### src/rtl/tetris_board.sv
// tetris_board: playfield controller. Holds the settled-block bitmap and the
// falling horizontal bar, applies gravity and left/right moves, and emits the
// game-event pulses for the register file plus a row-read port for display.
// Bit c of a row is column c (column 0 = left); row 0 is the top row.
// Optional feature: define TETRIS_HARD_DROP_EN to enable the hard-drop button.
module tetris_board #(
  parameter int ROWS     = 16,
  parameter int COLS     = 10,
  parameter int TICK_DIV = 50000000
) (
  input  logic                      clock,
  input  logic                      ctrl_reset,
  input  logic                      start_btn,
  input  logic                      btn_left,
  input  logic                      btn_right,
  input  logic                      btn_drop,
  input  logic [31:0]               shape_in,
  input  logic [$clog2(ROWS)-1:0]   disp_row,
  output logic [COLS-1:0]           disp_bits,
  output logic                      change_shape,
  output logic                      stop,
  output logic                      clear,
  output logic                      start_over,
  output logic                      game_over,
  output logic [$clog2(COLS)-1:0]   piece_x,
  output logic [$clog2(ROWS)-1:0]   piece_y
);

  localparam int RW    = $clog2(ROWS);
  localparam int CW    = $clog2(COLS);
  localparam int CNT_W = (TICK_DIV > 1) ? $clog2(TICK_DIV) : 1;
  localparam logic [CNT_W-1:0] TICK_LAST = CNT_W'(TICK_DIV - 1);
  localparam logic [RW-1:0]    ROW_LAST  = RW'(ROWS - 1);

  typedef enum logic [2:0] {
    S_IDLE, S_SPAWN, S_FALL, S_MERGE, S_SCAN, S_SHIFT, S_OVER
  } state_e;

  // Bar of width w (1..4) starting at column x, clipped to the playfield.
  function automatic logic [COLS-1:0] bar_mask(input logic [CW-1:0] x, input logic [2:0] w);
    logic [4:0]      ones;
    logic [COLS+3:0] wide;
    ones = (5'd1 << w) - 5'd1;
    wide = {{(COLS-1){1'b0}}, ones} << x;
    return wide[COLS-1:0];
  endfunction

  state_e           state_q, state_d;
  logic [COLS-1:0]  board_q [ROWS];
  logic [COLS-1:0]  board_d [ROWS];
  logic [CW-1:0]    x_q, x_d;
  logic [RW-1:0]    y_q, y_d;
  logic [RW-1:0]    scan_q, scan_d;
  logic [2:0]       w_q, w_d;
  logic [CNT_W-1:0] cnt_q, cnt_d;
  logic             first_fall_q, first_fall_d;
  logic             start_q, left_q, right_q;

  logic             start_edge, left_edge, right_edge;
  logic             drop_force, grav_tick;
  logic [2:0]       w_new;
  logic [CW-1:0]    x_new;
  logic [RW-1:0]    y_inc;
  logic [COLS-1:0]  mask_new, mask_cur, mask_l, mask_r;

  assign start_edge = start_btn & ~start_q;
  assign left_edge  = btn_left  & ~left_q;
  assign right_edge = btn_right & ~right_q;

  assign w_new    = {1'b0, shape_in[1:0]} + 3'd1;
  assign x_new    = CW'((COLS - int'(w_new)) / 2);
  assign y_inc    = y_q + 1'b1;
  assign mask_new = bar_mask(x_new, w_new);
  assign mask_cur = bar_mask(x_q, w_q);
  assign mask_l   = bar_mask(x_q - 1'b1, w_q);
  assign mask_r   = bar_mask(x_q + 1'b1, w_q);
  assign grav_tick = (cnt_q == TICK_LAST) | drop_force;

  // Only the two code bits of shape_in select the piece width.
  logic unused_shape;
  assign unused_shape = ^shape_in[31:2];

`ifdef TETRIS_HARD_DROP_EN
  logic drop_q, drop_act_q, drop_act_d, drop_edge;
  assign drop_edge  = btn_drop & ~drop_q;
  assign drop_force = drop_act_q | drop_edge;
  // The drop stays armed only while the same piece keeps falling.
  assign drop_act_d = (state_q == S_FALL) && (state_d == S_FALL) && (drop_act_q || drop_edge);

  // Hard-drop button history and latched drop request.
  always_ff @(posedge clock or negedge ctrl_reset) begin
    if (!ctrl_reset) begin
      drop_q     <= 1'b0;
      drop_act_q <= 1'b0;
    end else begin
      drop_q     <= btn_drop;
      drop_act_q <= drop_act_d;
    end
  end
`else
  logic unused_drop;
  assign drop_force  = 1'b0;
  assign unused_drop = btn_drop;
`endif

  // Next-state logic for the game FSM, board, piece and counters.
  always_comb begin
    // NOTE: every target gets its hold/default value first so no path leaves
    // a variable unassigned, which would otherwise infer a latch.
    state_d      = state_q;
    board_d      = board_q;
    x_d          = x_q;
    y_d          = y_q;
    w_d          = w_q;
    cnt_d        = cnt_q;
    scan_d       = scan_q;
    first_fall_d = 1'b0;
    case (state_q)
      S_IDLE: begin
        for (int r = 0; r < ROWS; r++) board_d[r] = '0;
        if (start_btn) state_d = S_SPAWN;
      end
      S_SPAWN: begin
        w_d   = w_new;
        x_d   = x_new;
        y_d   = '0;
        cnt_d = '0;
        if ((board_q[0] & mask_new) != '0) begin
          state_d = S_OVER;
        end else begin
          state_d      = S_FALL;
          first_fall_d = 1'b1;
        end
      end
      S_FALL: begin
        cnt_d = (cnt_q == TICK_LAST) ? '0 : cnt_q + 1'b1;
        if (grav_tick) begin
          // Horizontal edges arriving on a gravity tick are dropped.
          if (y_q == ROW_LAST || (board_q[y_inc] & mask_cur) != '0) state_d = S_MERGE;
          else y_d = y_inc;
        end else if (left_edge && !right_edge) begin
          if (x_q != '0 && (board_q[y_q] & mask_l) == '0) x_d = x_q - 1'b1;
        end else if (right_edge && !left_edge) begin
          if ((int'(x_q) + int'(w_q)) < COLS && (board_q[y_q] & mask_r) == '0) x_d = x_q + 1'b1;
        end
      end
      S_MERGE: begin
        board_d[y_q] = board_q[y_q] | mask_cur;
        scan_d       = ROW_LAST;
        state_d      = S_SCAN;
      end
      S_SCAN: begin
        if (&board_q[scan_q])   state_d = S_SHIFT;
        else if (scan_q == '0)  state_d = S_SPAWN;
        else                    scan_d  = scan_q - 1'b1;
      end
      S_SHIFT: begin
        // Collapse everything above the full row by one; rescan the same row.
        for (int r = 1; r < ROWS; r++) begin
          if (RW'(r) <= scan_q) board_d[r] = board_q[r-1];
        end
        board_d[0] = '0;
        state_d    = S_SCAN;
      end
      S_OVER: begin
        if (start_edge) begin
          for (int r = 0; r < ROWS; r++) board_d[r] = '0;
          state_d = S_IDLE;
        end
      end
      default: state_d = S_IDLE;
    endcase
  end

  // State, board and piece registers.
  always_ff @(posedge clock or negedge ctrl_reset) begin
    if (!ctrl_reset) begin
      state_q      <= S_IDLE;
      // NOTE: the board is a flop array, not a RAM, so it can and must be
      // cleared by reset; a RAM macro would need an explicit clear sequence.
      for (int r = 0; r < ROWS; r++) board_q[r] <= '0;
      x_q          <= '0;
      y_q          <= '0;
      w_q          <= 3'd1;
      cnt_q        <= '0;
      scan_q       <= '0;
      first_fall_q <= 1'b0;
      start_q      <= 1'b0;
      left_q       <= 1'b0;
      right_q      <= 1'b0;
    end else begin
      // NOTE: non-blocking assignments so every register samples the values
      // from before this edge, independent of statement order.
      state_q      <= state_d;
      board_q      <= board_d;
      x_q          <= x_d;
      y_q          <= y_d;
      w_q          <= w_d;
      cnt_q        <= cnt_d;
      scan_q       <= scan_d;
      first_fall_q <= first_fall_d;
      start_q      <= start_btn;
      left_q       <= btn_left;
      right_q      <= btn_right;
    end
  end

  // Display read: settled row, plus the falling bar when it sits on that row.
  always_comb begin
    disp_bits = board_q[disp_row];
    if (state_q == S_FALL && disp_row == y_q) disp_bits = disp_bits | mask_cur;
  end

  assign change_shape = first_fall_q;
  assign stop         = (state_q == S_MERGE);
  assign clear        = (state_q == S_SHIFT);
  assign start_over   = (state_q != S_IDLE);
  assign game_over    = (state_q == S_OVER);
  assign piece_x      = x_q;
  assign piece_y      = y_q;

endmodule

### config.mk
export PLATFORM = ihp-sg13g2
export DESIGN_NAME = tetris_board
export DESIGN_NICKNAME = d
export VERILOG_FILES = /design/src/rtl/tetris_board.sv
export SDC_FILE = /design/constraint.sdc
export NUM_CORES = 1
export LEC_CHECK = 0
export ABC_AREA = 1
export BUFFER_PORTS_ARGS = -buffer_cell sg13g2_buf_4
export CAP_MARGIN = 20
export CORE_UTILIZATION = 45
export CTS_CLUSTER_DIAMETER = 100
export DETAILED_ROUTE_END_ITERATION = 16
export SLEW_MARGIN = 25
export SYNTH_ARGS = -nofsm -noshare
export SYNTH_HDL_FRONTEND = slang
export SYNTH_SLANG_ARGS = --single-unit
### constraint.sdc
create_clock -name clock -period 2.6 [get_ports clock]
set_clock_uncertainty 0.15 [all_clocks]
set_input_delay 0.26 -clock clock [delete_from_list [all_inputs] [get_ports clock]]
set_output_delay 0.26 -clock clock [all_outputs]
set_load 0.005 [all_outputs]
After elaboration in Yosys (flattened, before gate mapping). Index checks and enable logic that the tools add are counted.

Bits in registers: 208. Input port bits: 42. Output and inout port bits: 23. Logic and storage cells: 216.

$add $sub $neg: 11. $lt $le $gt $ge: 21. Eq/ne operators: 36. Shifts and indexed selects: 6. Mux-type cells: 57. Bitwise gates (word level): 17. Reductions and logical operators: 42.

Operator list (number): 160-bit case mux with 4 select lines (1); 10-bit 2-to-1 mux (25); 10-bit binary-select mux with 4-bit select (4); 160-bit bitwise mux (1); 160-bit 2-to-1 mux (1); 26-bit case mux with 2 select lines (1); 3-bit AND reduction (17); 10-bit AND (4); 10-bit demux with 4-bit select (1); 5-bit by 4-bit left shift with 10-bit output (4); 4-bit 2-to-1 mux (9); 4-bit less-or-equal comparator (first input constant) (8); 2-bit by 1-bit != test with 1-bit output (second input constant) (16); 26-bit by 1-bit adder with 26-bit output (second input constant) (1); 26-bit equality test (second input constant) (1); 26-bit 2-to-1 mux (1); 4-bit case mux with 2 select lines (3); 3-bit 2-to-1 mux (7); 5-bit >= comparator (second input constant) (4); 10-bit zero test (2); 4-bit NOT with 5-bit output (4); 10-bit OR (2); 10-bit nonzero test (2); 3-bit case mux with 6 select lines (1); 35 further kinds (70).

Logic depth before layout (Yosys ltp). Gate-level depths: netlist of the first run.

Word-level depth: 12. Gate-level depth with buffers: 21. Gate-level depth less buffers: 18.

Worst setup path after synthesis of the first run. OpenSTA, ideal clock, no wires.

Path kind: register -> register. From: register y_q[0] (netlist: piece_y[0]). To: register y_q[3] (netlist: piece_y[3]). Setup time: 0.119 ns. Data arrival time: 1.561 ns. Required time: 2.331 ns. Slack: 0.770 ns. Cell stages (with the launch flop): 19. Period minus slack after synthesis: 1.830 ns. Path through: dfrbpq_1 -> buf_4 -> nand2_1 -> buf_4 -> inv_2 -> buf_8 -> buf_4 -> buf_8 -> buf_4 -> a22oi_1 -> a21oi_1 -> nor3_1 -> nand3b_1 -> nand4_1 -> nand2b_1 -> nand2_1 -> nand2_2 -> nand2_1 -> nand2_1.

Longest elaborated chain between the ends: 10. Elaborated cells on any way between the ends: 14.

Ends and longest elaborated chain: from (decl) (line 52) `logic [RW-1:0] y_q, y_d;`; from (signal assigned) (line 197) `y_q <= y_d;`; 4-bit by 1-bit adder with 4-bit output (line 72) `assign y_inc = y_q + 1'b1;`; 4-bit NOT with 5-bit output (not written as such) (line 139) `if (y_q == ROW_LAST || (board_q[y_inc] & mask_cur) != '0) state_d = S_MERGE;`; 10-bit binary-select mux with 4-bit select (line 139); 10-bit 2-to-1 mux (not written as such) (2 in series) (line 139); 10-bit AND (line 139); 10-bit nonzero test (line 139); 1-bit logical OR (line 139); 2-bit != test (no source line); 3-bit AND reduction (no source line).

Several ways; a longest one is shown, not always the timed one. The select of a mux whose other input is x is not followed. A chain may end at the register's enable or synchronous reset.

Worst setup path in the final report of the first run.
From: register scan_q[0]. To: register scan_q[1].

Longest elaborated chain between the ends: 7. Elaborated cells on any way between the ends: 13.

Ends and longest elaborated chain: from (decl) (line 53) `logic [RW-1:0] scan_q, scan_d;`; from (signal assigned) (line 200) `scan_q <= scan_d;`; 4-bit NOT with 5-bit output (not written as such) (line 153) `if (&board_q[scan_q]) state_d = S_SHIFT;`; 10-bit binary-select mux with 4-bit select (line 153); 10-bit 2-to-1 mux (not written as such) (2 in series) (line 153); 10-bit AND reduction (line 153); 2-bit != test (no source line); 3-bit AND reduction (no source line).

Several ways; a longest one is shown, not always the timed one. The select of a mux whose other input is x is not followed.

==> flow_summary.ini, run 1 <==
[worst_setup_path]
start_kind = register
rr_startpoint = scan_q[0]$_DFFE_PN0P_
path_buf_inv = 4
rr_worst_depth = 17
cp_slowest_stage_delay_ps = 300
crit_family = simple AND/OR/NAND/NOR gates
path_class = reg2reg
crit_fanout = 8
cp_slowest_cell = dfrbpq_1
cp.required_ps = 2640
critical_path.endpoint_type = register
arrival_ps = 2500
r2r_setup_slack_ps = 140
cp_cell_sequence = inv_1, buf_2, nand3_1, nand2_1, nor2_1, nor3_2, o21ai_1, nand2_1, nand2_1, buf_2, o21ai_1, nand2_1, nand3_1, nand2_1, inv_1, nor3_1, a21oi_1
r2r-end = scan_q[1]$_DFFE_PN0P_
path_common_cell = nand2_1

[worst_hold_path]
holdCritStartpoint = cnt_q[7]$_DFFE_PN0P_
hold_path_end = cnt_q[7]$_DFFE_PN0P_
hold_depth = 2
hp-class = reg2reg

[global_routing]
grt_max_degree = 9
first_global_vias = 18500
grt_usage_pct = 14.0
grt_pass1_wl_um = 141000
grt_overflow = 0
antenna_found_initial = 0

[synth]
syn_nets = 2624
synth.top_cell.area_share_pct = 33.2
postSynthCellCount = 2582
yosys_warnings = 1
synth_cell_types = 32
synth_ff_type = dfrbpq_1
ys_top_cells_by_area = dfrbpq_1 33%, a21oi_1 14%, a22oi_1 12%, o21ai_1 9.2%, buf_1 7.9%
synth.avg_cell_area_um2 = 11.9
ys_ff_latch = 208
synth_seq_area_share_pct = 33.2
yosysTopAreaCell = dfrbpq_1
synthesis.area_um2 = 30700

[routing]
metal4_length_um = 13800
wirelength_um = 97800
routedWlPerCell_um = 37.2
route.metal3.wl_um = 41700
ant_nets = 0
via_per_inst = 7.79
metal2_length_um = 40600
dr_total_vias = 20500
drc = 0
first_pass_iters = 5
dr.first_iter.drc_count = 2333

[sta]
drv_slew = 0
setup_tns_ps = 0
worstMarginPinSlew_ps = 538
hold_viol_final = 0
finalCritPeriodShare_pct = 94.7
slew_headroom_pct = 78.5
finalSetupViolCount = 0
drv_fanout = 0
max_freq_mhz = 406
period_needed_ps = 2460
rsz0062_at_grt = false

[cells_and_area]
drive_above_1_share_pct = 5.02
nets = 2669
area_growth_pct = 5.43
stdcell_count = 2629
insertedDiodeCount = 0

[clock_tree]
cts_root_buf = buf_8
clk_pin_slew_ps = 30
cts_max_level = 2
cts_setup_buffers = 0
cts_sinks = 208
worstSkewPairLatency_ps = 330
clockBufferDepth = 3
cts_tree = done
cts_buffers = 33

[power]
ir_drop_v = 0.00924
power_density_nw_per_um2 = 251
leakage_nw = 2330

[placement]
io_buffers = 33
dp_cells = 2586
dp_hpwl_um = 77700
routabilityCongestion = 0.614

[run_status]
status = finished clean

[run]
cap_violations = 0

[floorplan]
initial_utilization_pct = 45.9
num_rows = 68
core_area_um2 = 67000
fp.dieW_um = 296
dieArea_um2 = 87800
design.portCount = 65
num_tap_cells = 0
dieHeight_um = 296
-- area by class of cell --
| class | instances | area [um2] |
|---|---|---|
| Multi-Input combinational cell | 1701 | 15800 |
| Clock inverter | 2 | 18.1 |
| Fill cell | 4060 | 34600 |
| Timing Repair Buffer | 407 | 3340 |
| Inverter | 276 | 1530 |
| Sequential cell | 208 | 10200 |
| Clock buffer | 35 | 1480 |
-- worst register-to-register path: stages, from the launching register on --
cell	delay (ps)
dfrbpq_1	300
inv_1	100
buf_2	150
nand3_1	80
nand2_1	140
nor2_1	110
nor3_2	90
o21ai_1	50
nand2_1	60
nand2_1	90
buf_2	130
o21ai_1	60
nand2_1	60
nand3_1	300
nand2_1	230
inv_1	80
nor3_1	110
a21oi_1	50
-- cells in the mapped netlist, types with 4 or more instances --
cell type  count
o21ai_1      311
inv_1        264
dfrbpq_1     208
nand2b_1      11
nand3b_1       5
nor3_1        28
buf_8          4
a221oi_1      11
nand3_1      161
a21oi_1      462
buf_4         23
xnor2_1        8
nand4_1       22
nor4_1        14
a22oi_1      344
a21o_1         6
buf_1        333
inv_2         11
nor3_2         4
nand2_1      169
buf_2         37
nor2_1       123
nand2_2        5
nor2_2         4
-- registers in the layout, indices dropped and copies added, names as in the netlist --
name and cells:
board_q 160, change_shape 1, cnt_q 26, left_q 1, piece_x 4, piece_y 4, right_q 1, scan_q 4
start_q 1, state_q 3, w_q 3
-- worst max path at each step --
stage | slack [ps] | to | start | cells past startpoint
floorplan | 770 | piece_y[3]$_DFFE_PN0P_ | piece_y[0]$_DFFE_PN0P_ | 18
global placement | 210 | board_q[87]$_DFFE_PN0P_ | piece_y[1]$_DFFE_PN0P_ | 12
detailed placement | 150 | board_q[87]$_DFFE_PN0P_ | piece_y[1]$_DFFE_PN0P_ | 12
CTS | 150 | board_q[87]$_DFFE_PN0P_ | piece_y[1]$_DFFE_PN0P_ | 12
global route | 8 | piece_x[0]$_DFFE_PN0P_ | piece_y[1]$_DFFE_PN0P_ | 15
finish | 140 | scan_q[1]$_DFFE_PN0P_ | scan_q[0]$_DFFE_PN0P_ | 17
-- through the flow --
step                      hold slack [ps]  area (um2)  power [mW]  utilization, %  setup WS, ps
after floorplan                       118       30700        4.81               -           770
after global placement                131       30800        5.27            46.0           208
after detailed placement              139       30800        5.29            46.0           150
after CTS                             148       32400        8.08            48.3           151
after global routing                  168       32400        8.34            48.4          7.53
final                                 147       32400        8.12            48.4           138
-- power breakdown --
group / switching, mW / internal [mW] / total, mW
logic: 0.878 / 0.382 / 1.26
registers: 0.0373 / 4.01 / 4.05
clock network: 0.996 / 1.81 / 2.81
total: 1.91 / 6.20 / 8.12
-- cell families after synthesis --
group / count (synthesis) / share of synthesized area (%)
buf+inv: 673 / 15.3
xor+xnor: 9 / 0.425
simple gates: 555 / 15.1
compound gates: 1134 / 35.8
flops: 208 / 33.2
mux: 3 / 0.177
-- placed cells by master (no fill, tap or decap), types with 4 or more instances in the layout --
master,synthesis,layout
o21ai_1,311,311
dfrbpq_1,208,208
nor3_1,28,27
nand2_2,5,6
xnor2_1,8,8
a221oi_1,11,11
buf_1,333,333
inv_2,11,12
inv_1,264,264
a21oi_1,462,462
buf_16,0,30
a21o_1,6,6
nor2_1,123,123
nand2_1,169,168
nor4_1,14,14
buf_8,4,6
nor2_2,4,4
nand4_1,22,22
buf_2,37,31
nand3b_1,5,5
buf_4,23,36
nand2b_1,11,11
dlygate4sd3_1,0,6
a22oi_1,344,344
nand3_1,161,161
nor3_2,4,5
-- metal layers --
layer   up-vias  track usage (%)  part of all wire (%)
Metal2     9390             32.7                    42
Metal3     1729             21.4                    43
Metal5        -            0.434                   1.7
Metal1     9243                -                     -
Metal4      131             2.90                    14
-- timing repair --
item / in CTS / in global routing
setup endpoints to repair: 0 / 7
endpoints found under the hold margin: 8 / 0
resized for setup: 0 / 2
hold buffers: 6 / 0
No activity file was read; power rests on OpenSTA's default activity.
==> inputs of run 2 (changes only) <==
ABC_AREA = default   (was 1)
==> flow_summary.ini, run 2 <==
[worst_setup_path]
rr_worst_depth = 11
crit_fanout = 6
cp.required_ps = 2640
r2r_setup_slack_ps = 120
critical_path.endpoint_type = register
path_class = reg2reg
start_kind = register
rr_startpoint = piece_y[1]$_DFFE_PN0P_
r2r-end = piece_y[0]$_DFFE_PN0P_
arrival_ps = 2520

[sta]
period_needed_ps = 2480
max_freq_mhz = 403
drv_slew = 0
rsz0062_at_grt = false
worstMarginPinSlew_ps = 484
drv_fanout = 0
finalCritPeriodShare_pct = 95.5
setup_tns_ps = 0
hold_viol_final = 0
finalSetupViolCount = 0
slew_headroom_pct = 80.7

[global_routing]
grt_overflow = 0
grt_pass1_wl_um = 122000
antenna_found_initial = 0
grt_max_degree = 9
grt_usage_pct = 12.4
first_global_vias = 15200

[routing]
first_pass_iters = 5
dr_total_vias = 16200
ant_nets = 0
via_per_inst = 8.27
routedWlPerCell_um = 42.6
drc = 0
metal2_length_um = 36000
metal4_length_um = 9450
dr.first_iter.drc_count = 1732
wirelength_um = 83300
route.metal3.wl_um = 37400

[clock_tree]
cts_tree = done
cts_max_level = 2
cts_root_buf = buf_8
cts_buffers = 31
clockBufferDepth = 3
clk_pin_slew_ps = 30
cts_sinks = 208
worstSkewPairLatency_ps = 320

[synth]
synth_compound_area_share_pct = 18.9
yosys_warnings = 1
ys_ff_latch = 208
yosysTopAreaCell = dfrbpq_1
synth.area.mux_share_pct = 17.1
synth.avg_cell_area_um2 = 15.2
synth_comb_area_leader = compound AO/OA/AOI/OAI gates
synth_seq_area_share_pct = 33.8
synth_ff_type = dfrbpq_1
syn_nets = 2021
postSynthCellCount = 1979
ys_top_cells_by_area = dfrbpq_1 34%, mux4_1 14%, o21ai_1 7.8%, buf_1 7.0%, a22oi_1 6.6%
synth_commonest_cells = 291 x buf_1, 260 x o21ai_1, 234 x nand2_1
yosys.area_share.simple_pct = 17.2
synth.top_cell.area_share_pct = 33.8
synth_cell_types = 37
yosysMostFrequentCell = buf_1
synthXorXnorAreaFrac_pct = 0.626
synthesis.area_um2 = 30100

[cells_and_area]
insertedDiodeCount = 0
nets = 1997
reg_top3 = board_q x160, cnt_q x26
largest-register = board_q
final_cell_mix = 260 x o21ai_1, 247 x buf_1, 234 x nand2_1
drive_above_1_share_pct = 6.60
largest_register_ffs = 160
layout_commonest_cell = o21ai_1
fill_cells = 3909
area_growth_pct = 2.78

[placement]
routabilityCongestion = 0.616
dp_hpwl_um = 65700
io_buffers = 33

[floorplan]
design.portCount = 65
dieArea_um2 = 86300
core_area_um2 = 66400
num_rows = 68
dieHeight_um = 294
num_tap_cells = 0
initial_utilization_pct = 45.4
fp.dieW_um = 294

[power]
leakage_nw = 2360
power_density_nw_per_um2 = 257
fin_total_pwr_mw = 7.95
ir_drop_v = 0.00488

[run]
cap_violations = 0

[worst_hold_path]
hold_path_end = w_q[2]$_DFFE_PN0P_
hp-class = in2reg
holdCritStartpoint = shape_in[0]
hold_depth = 3

[run_status]
status = finished clean
## run 2: changes by cell type after synthesis, sizes merged, moves of 48 or more
cell and delta:
a21oi -396, mux4 +114, inv -225, o21ai -51
nand2 +61, a22oi -162, nor2 -48, nand3 -132
## run 2: through the flow
stage	area [um2]	worst slack (ps)	std cells	hold slack, ps	utilization (%)
floorplan	30100	513	1979	122	-
global placement	29500	100	1917	143	44.4
detailed placement	29500	107	1917	143	44.4
CTS	30900	49.1	1954	13.6	46.6
global route	31000	1.89	1955	12.7	46.7
finish	31000	118	1955	33.2	46.7
## run 2: layer usage
layer	share of wire [%]	up-vias	track usage [%]
Metal4	11	50	1.58
Metal1	-	7234	-
Metal3	45	1105	19.8
Metal5	0.59	-	0.0924
Metal2	43	7771	29.2
## run 2: cells by family (layout without fill, tap and decap cells)
group / count (synthesis) / after routing
XOR/XNOR: 13 / 13
flip-flops: 208 / 208
AND/OR/NAND/NOR: 597 / 597
AO/OA/AOI/OAI: 565 / 565
multiplexers: 158 / 158
buffers and inverters: 438 / 414
## run 2: final cells by class
cell class                 count  area (um2)  area share, %
clock buffer                  33        1390           4.48
timing repair buffer         330        2880           9.29
sequential                   208       10200           32.9
multi-input combinational   1333       16200           52.4
inverter                      51         285          0.920
## run 2: where the power goes
part | total [mW] | switching [mW] | internal (mW)
Clock | 2.66 | 0.965 | 1.69
Combinational | 0.894 | 0.533 | 0.360
Sequential | 4.39 | 0.0373 | 4.35
## run 2: critical path, cell delays in order (launching register included)
cell,delay [ps]
dfrbpq_1,290
nand3_1,190
xnor2_1,190
buf_2,160
nor4_1,310
or3_1,160
nand4_1,120
nor4_1,220
buf_1,130
a21o_1,120
and2_1,140
mux2_1,170
## run 2: worst max path at each step
| stage | slack, ps | endpoint | cells past startpoint | startpoint |
|---|---|---|---|---|
| 6_report | 120 | piece_y[0]$_DFFE_PN0P_ | 11 | piece_y[1]$_DFFE_PN0P_ |
| 5_1_grt | 2 | state_q[2]$_DFFE_PN0P_ | 12 | piece_y[0]$_DFFE_PN0P_ |
| 4_1_cts | 50 | disp_bits[2] | 9 | piece_y[2]$_DFFE_PN0P_ |
| 3_5_place_dp | 110 | piece_x[3]$_DFFE_PN0P_ | 13 | piece_y[0]$_DFFE_PN0P_ |
| 3_3_place_gp | 100 | piece_y[3]$_DFFE_PN0P_ | 12 | piece_y[0]$_DFFE_PN0P_ |
| 2_1_floorplan | 510 | piece_y[3]$_DFFE_PN0P_ | 11 | piece_y[1]$_DFFE_PN0P_ |
## run 2: timing repair
item                                   4_1_cts  5_1_grt
pin swaps                                    0        1
hold buffers                                 4        0
endpoints found under the hold margin        4        0
setup buffers                                0        1
setup endpoints to repair                    8       31
resized for setup                            2        7
==> inputs of run 3 (changes only) <==
--- a/config.mk
+++ b/config.mk
@@ -12,2 +12,4 @@
 export DETAILED_ROUTE_END_ITERATION = 16
+export SKIP_CTS_REPAIR_TIMING = 1
+export SKIP_LAST_GASP = 1
 export SLEW_MARGIN = 25
==> constraint.sdc (replaced) <==
create_clock -name clock -period 2.6 [get_ports clock]
set_clock_uncertainty 0.15 [all_clocks]
set_input_delay 0.13 -clock clock [delete_from_list [all_inputs] [get_ports clock]]
set_output_delay 0.13 -clock clock [all_outputs]
set_load 0.005 [all_outputs]
==> flow_summary.ini, run 3 (synthesized netlist as in run 2, its figures left out) <==
[cells_and_area]
reg_top3 = board_q x160, cnt_q x26
stdcell_count = 1952
largest_register_ffs = 160
area_growth_pct = 2.58
largest-register = board_q
layout_commonest_cell = o21ai_1
final_cell_mix = 260 x o21ai_1, 241 x buf_1, 234 x nand2_1
drive_above_1_share_pct = 6.30
insertedDiodeCount = 0
fill_cells = 3872
nets = 1992

[sta]
hold_viol_final = 0
worstMarginPinSlew_ps = 544
finalCritPeriodShare_pct = 97.7
drv_slew = 0
rsz0062_at_grt = true
slew_headroom_pct = 78.3
drv_fanout = 0
period_needed_ps = 2540
finalSetupViolCount = 0
max_freq_mhz = 394

[global_routing]
grt_pass1_wl_um = 121000
grt_usage_pct = 12.3
antenna_found_initial = 0
grt_max_degree = 9
grt_overflow = 0
first_global_vias = 15100

[worst_setup_path]
r2r_setup_slack_ps = 60
crit_fanout = 8
start_kind = register
cp.required_ps = 2640
critical_path.endpoint_type = register
path_class = reg2reg
arrival_ps = 2580

[routing]
first_pass_iters = 7
wirelength_um = 82600
ant_nets = 0
routedWlPerCell_um = 42.3
drc = 0
dr_total_vias = 16200
dr.first_iter.drc_count = 1740
via_per_inst = 8.28

[run]
cap_violations = 0

[clock_tree]
cts_buffers = 32
clockBufferDepth = 3
cts_root_buf = buf_8
cts_sinks = 208
cts_max_level = 2
worstSkewPairLatency_ps = 320
cts_tree = done
clk_pin_slew_ps = 30

[power]
leakage_nw = 2370
fin_total_pwr_mw = 8.03
power_density_nw_per_um2 = 260
ir_drop_v = 0.00458

[floorplan]
design.portCount = 65
dieArea_um2 = 86300
initial_utilization_pct = 45.4
fp.dieW_um = 294
core_area_um2 = 66400
dieHeight_um = 294
num_tap_cells = 0
num_rows = 68

[placement]
dp_cells = 1908
routabilityCongestion = 0.589
io_buffers = 33
dp_hpwl_um = 65100

[run_status]
status = finished clean

[worst_hold_path]
hp-class = in2reg
-- run 3: cell count changes in the layout (fill, tap and decap cells not counted), sizes merged --
cell / delta
dlygate4sd3: +3
inv: +2
buf: -8
-- run 3: area by class of cell --
| class | instances | area [um2] | share of cell area [%] |
|---|---|---|---|
| Multi-Input combinational cell | 1333 | 16200 | 52.4 |
| Clock inverter | 2 | 10.9 | 0.0352 |
| Timing Repair Buffer | 324 | 2780 | 8.99 |
| Inverter | 51 | 285 | 0.921 |
| Sequential cell | 208 | 10200 | 33.0 |
| Clock buffer | 34 | 1430 | 4.64 |
-- run 3: final timing paths --
kind	cells past startpoint	end	from
max reg2reg	10	piece_y[0]$_DFFE_PN0P_	piece_y[1]$_DFFE_PN0P_
max in group asynchronous	6	board_q[93]$_DFFE_PN0P_	ctrl_reset
max	10	piece_y[0]$_DFFE_PN0P_	piece_y[1]$_DFFE_PN0P_
min	2	left_q$_DFF_PN0_	btn_left
min in group asynchronous	2	board_q[41]$_DFFE_PN0P_	ctrl_reset
min reg2reg	1	cnt_q[6]$_DFFE_PN0P_	cnt_q[6]$_DFFE_PN0P_
-- run 3: metal layers --
metal	wire [um]	share of wire (%)	track usage, %	vias up
Metal5	753	0.91	0.197	-
Metal4	8960	11	1.46	74
Metal3	37300	45	19.7	1096
Metal2	35600	43	28.8	7763
Metal1	-	-	-	7228
-- run 3: critical path: stages, from the launching register on --
cell	delay, ps
dfrbpq_1	270
buf_1	300
mux4_1	310
mux2_1	150
a221oi_1	180
nand4_1	230
nor4_1	250
buf_1	130
a21o_1	110
and2_1	140
mux2_1	180
-- run 3: report_power, final --
group	internal (mW)	switching, mW
Combinational	0.359	0.553
Clock	1.75	0.979
Sequential	4.35	0.0302
-- run 3: metrics by stage --
stage	utilization, %	hold WS, ps	setup TNS [ps]	worst slack, ps	cell area, um2
2_1_floorplan	-	12.2	0	513	30100
3_3_place_gp	44.2	75.7	0	43.5	29300
3_5_place_dp	44.2	77.1	0	55.7	29300
4_1_cts	46.4	-265	0	50.2	30800
5_1_grt	46.6	112	-7.11	-7.11	30900
6_report	46.6	144	0	59.9	30900
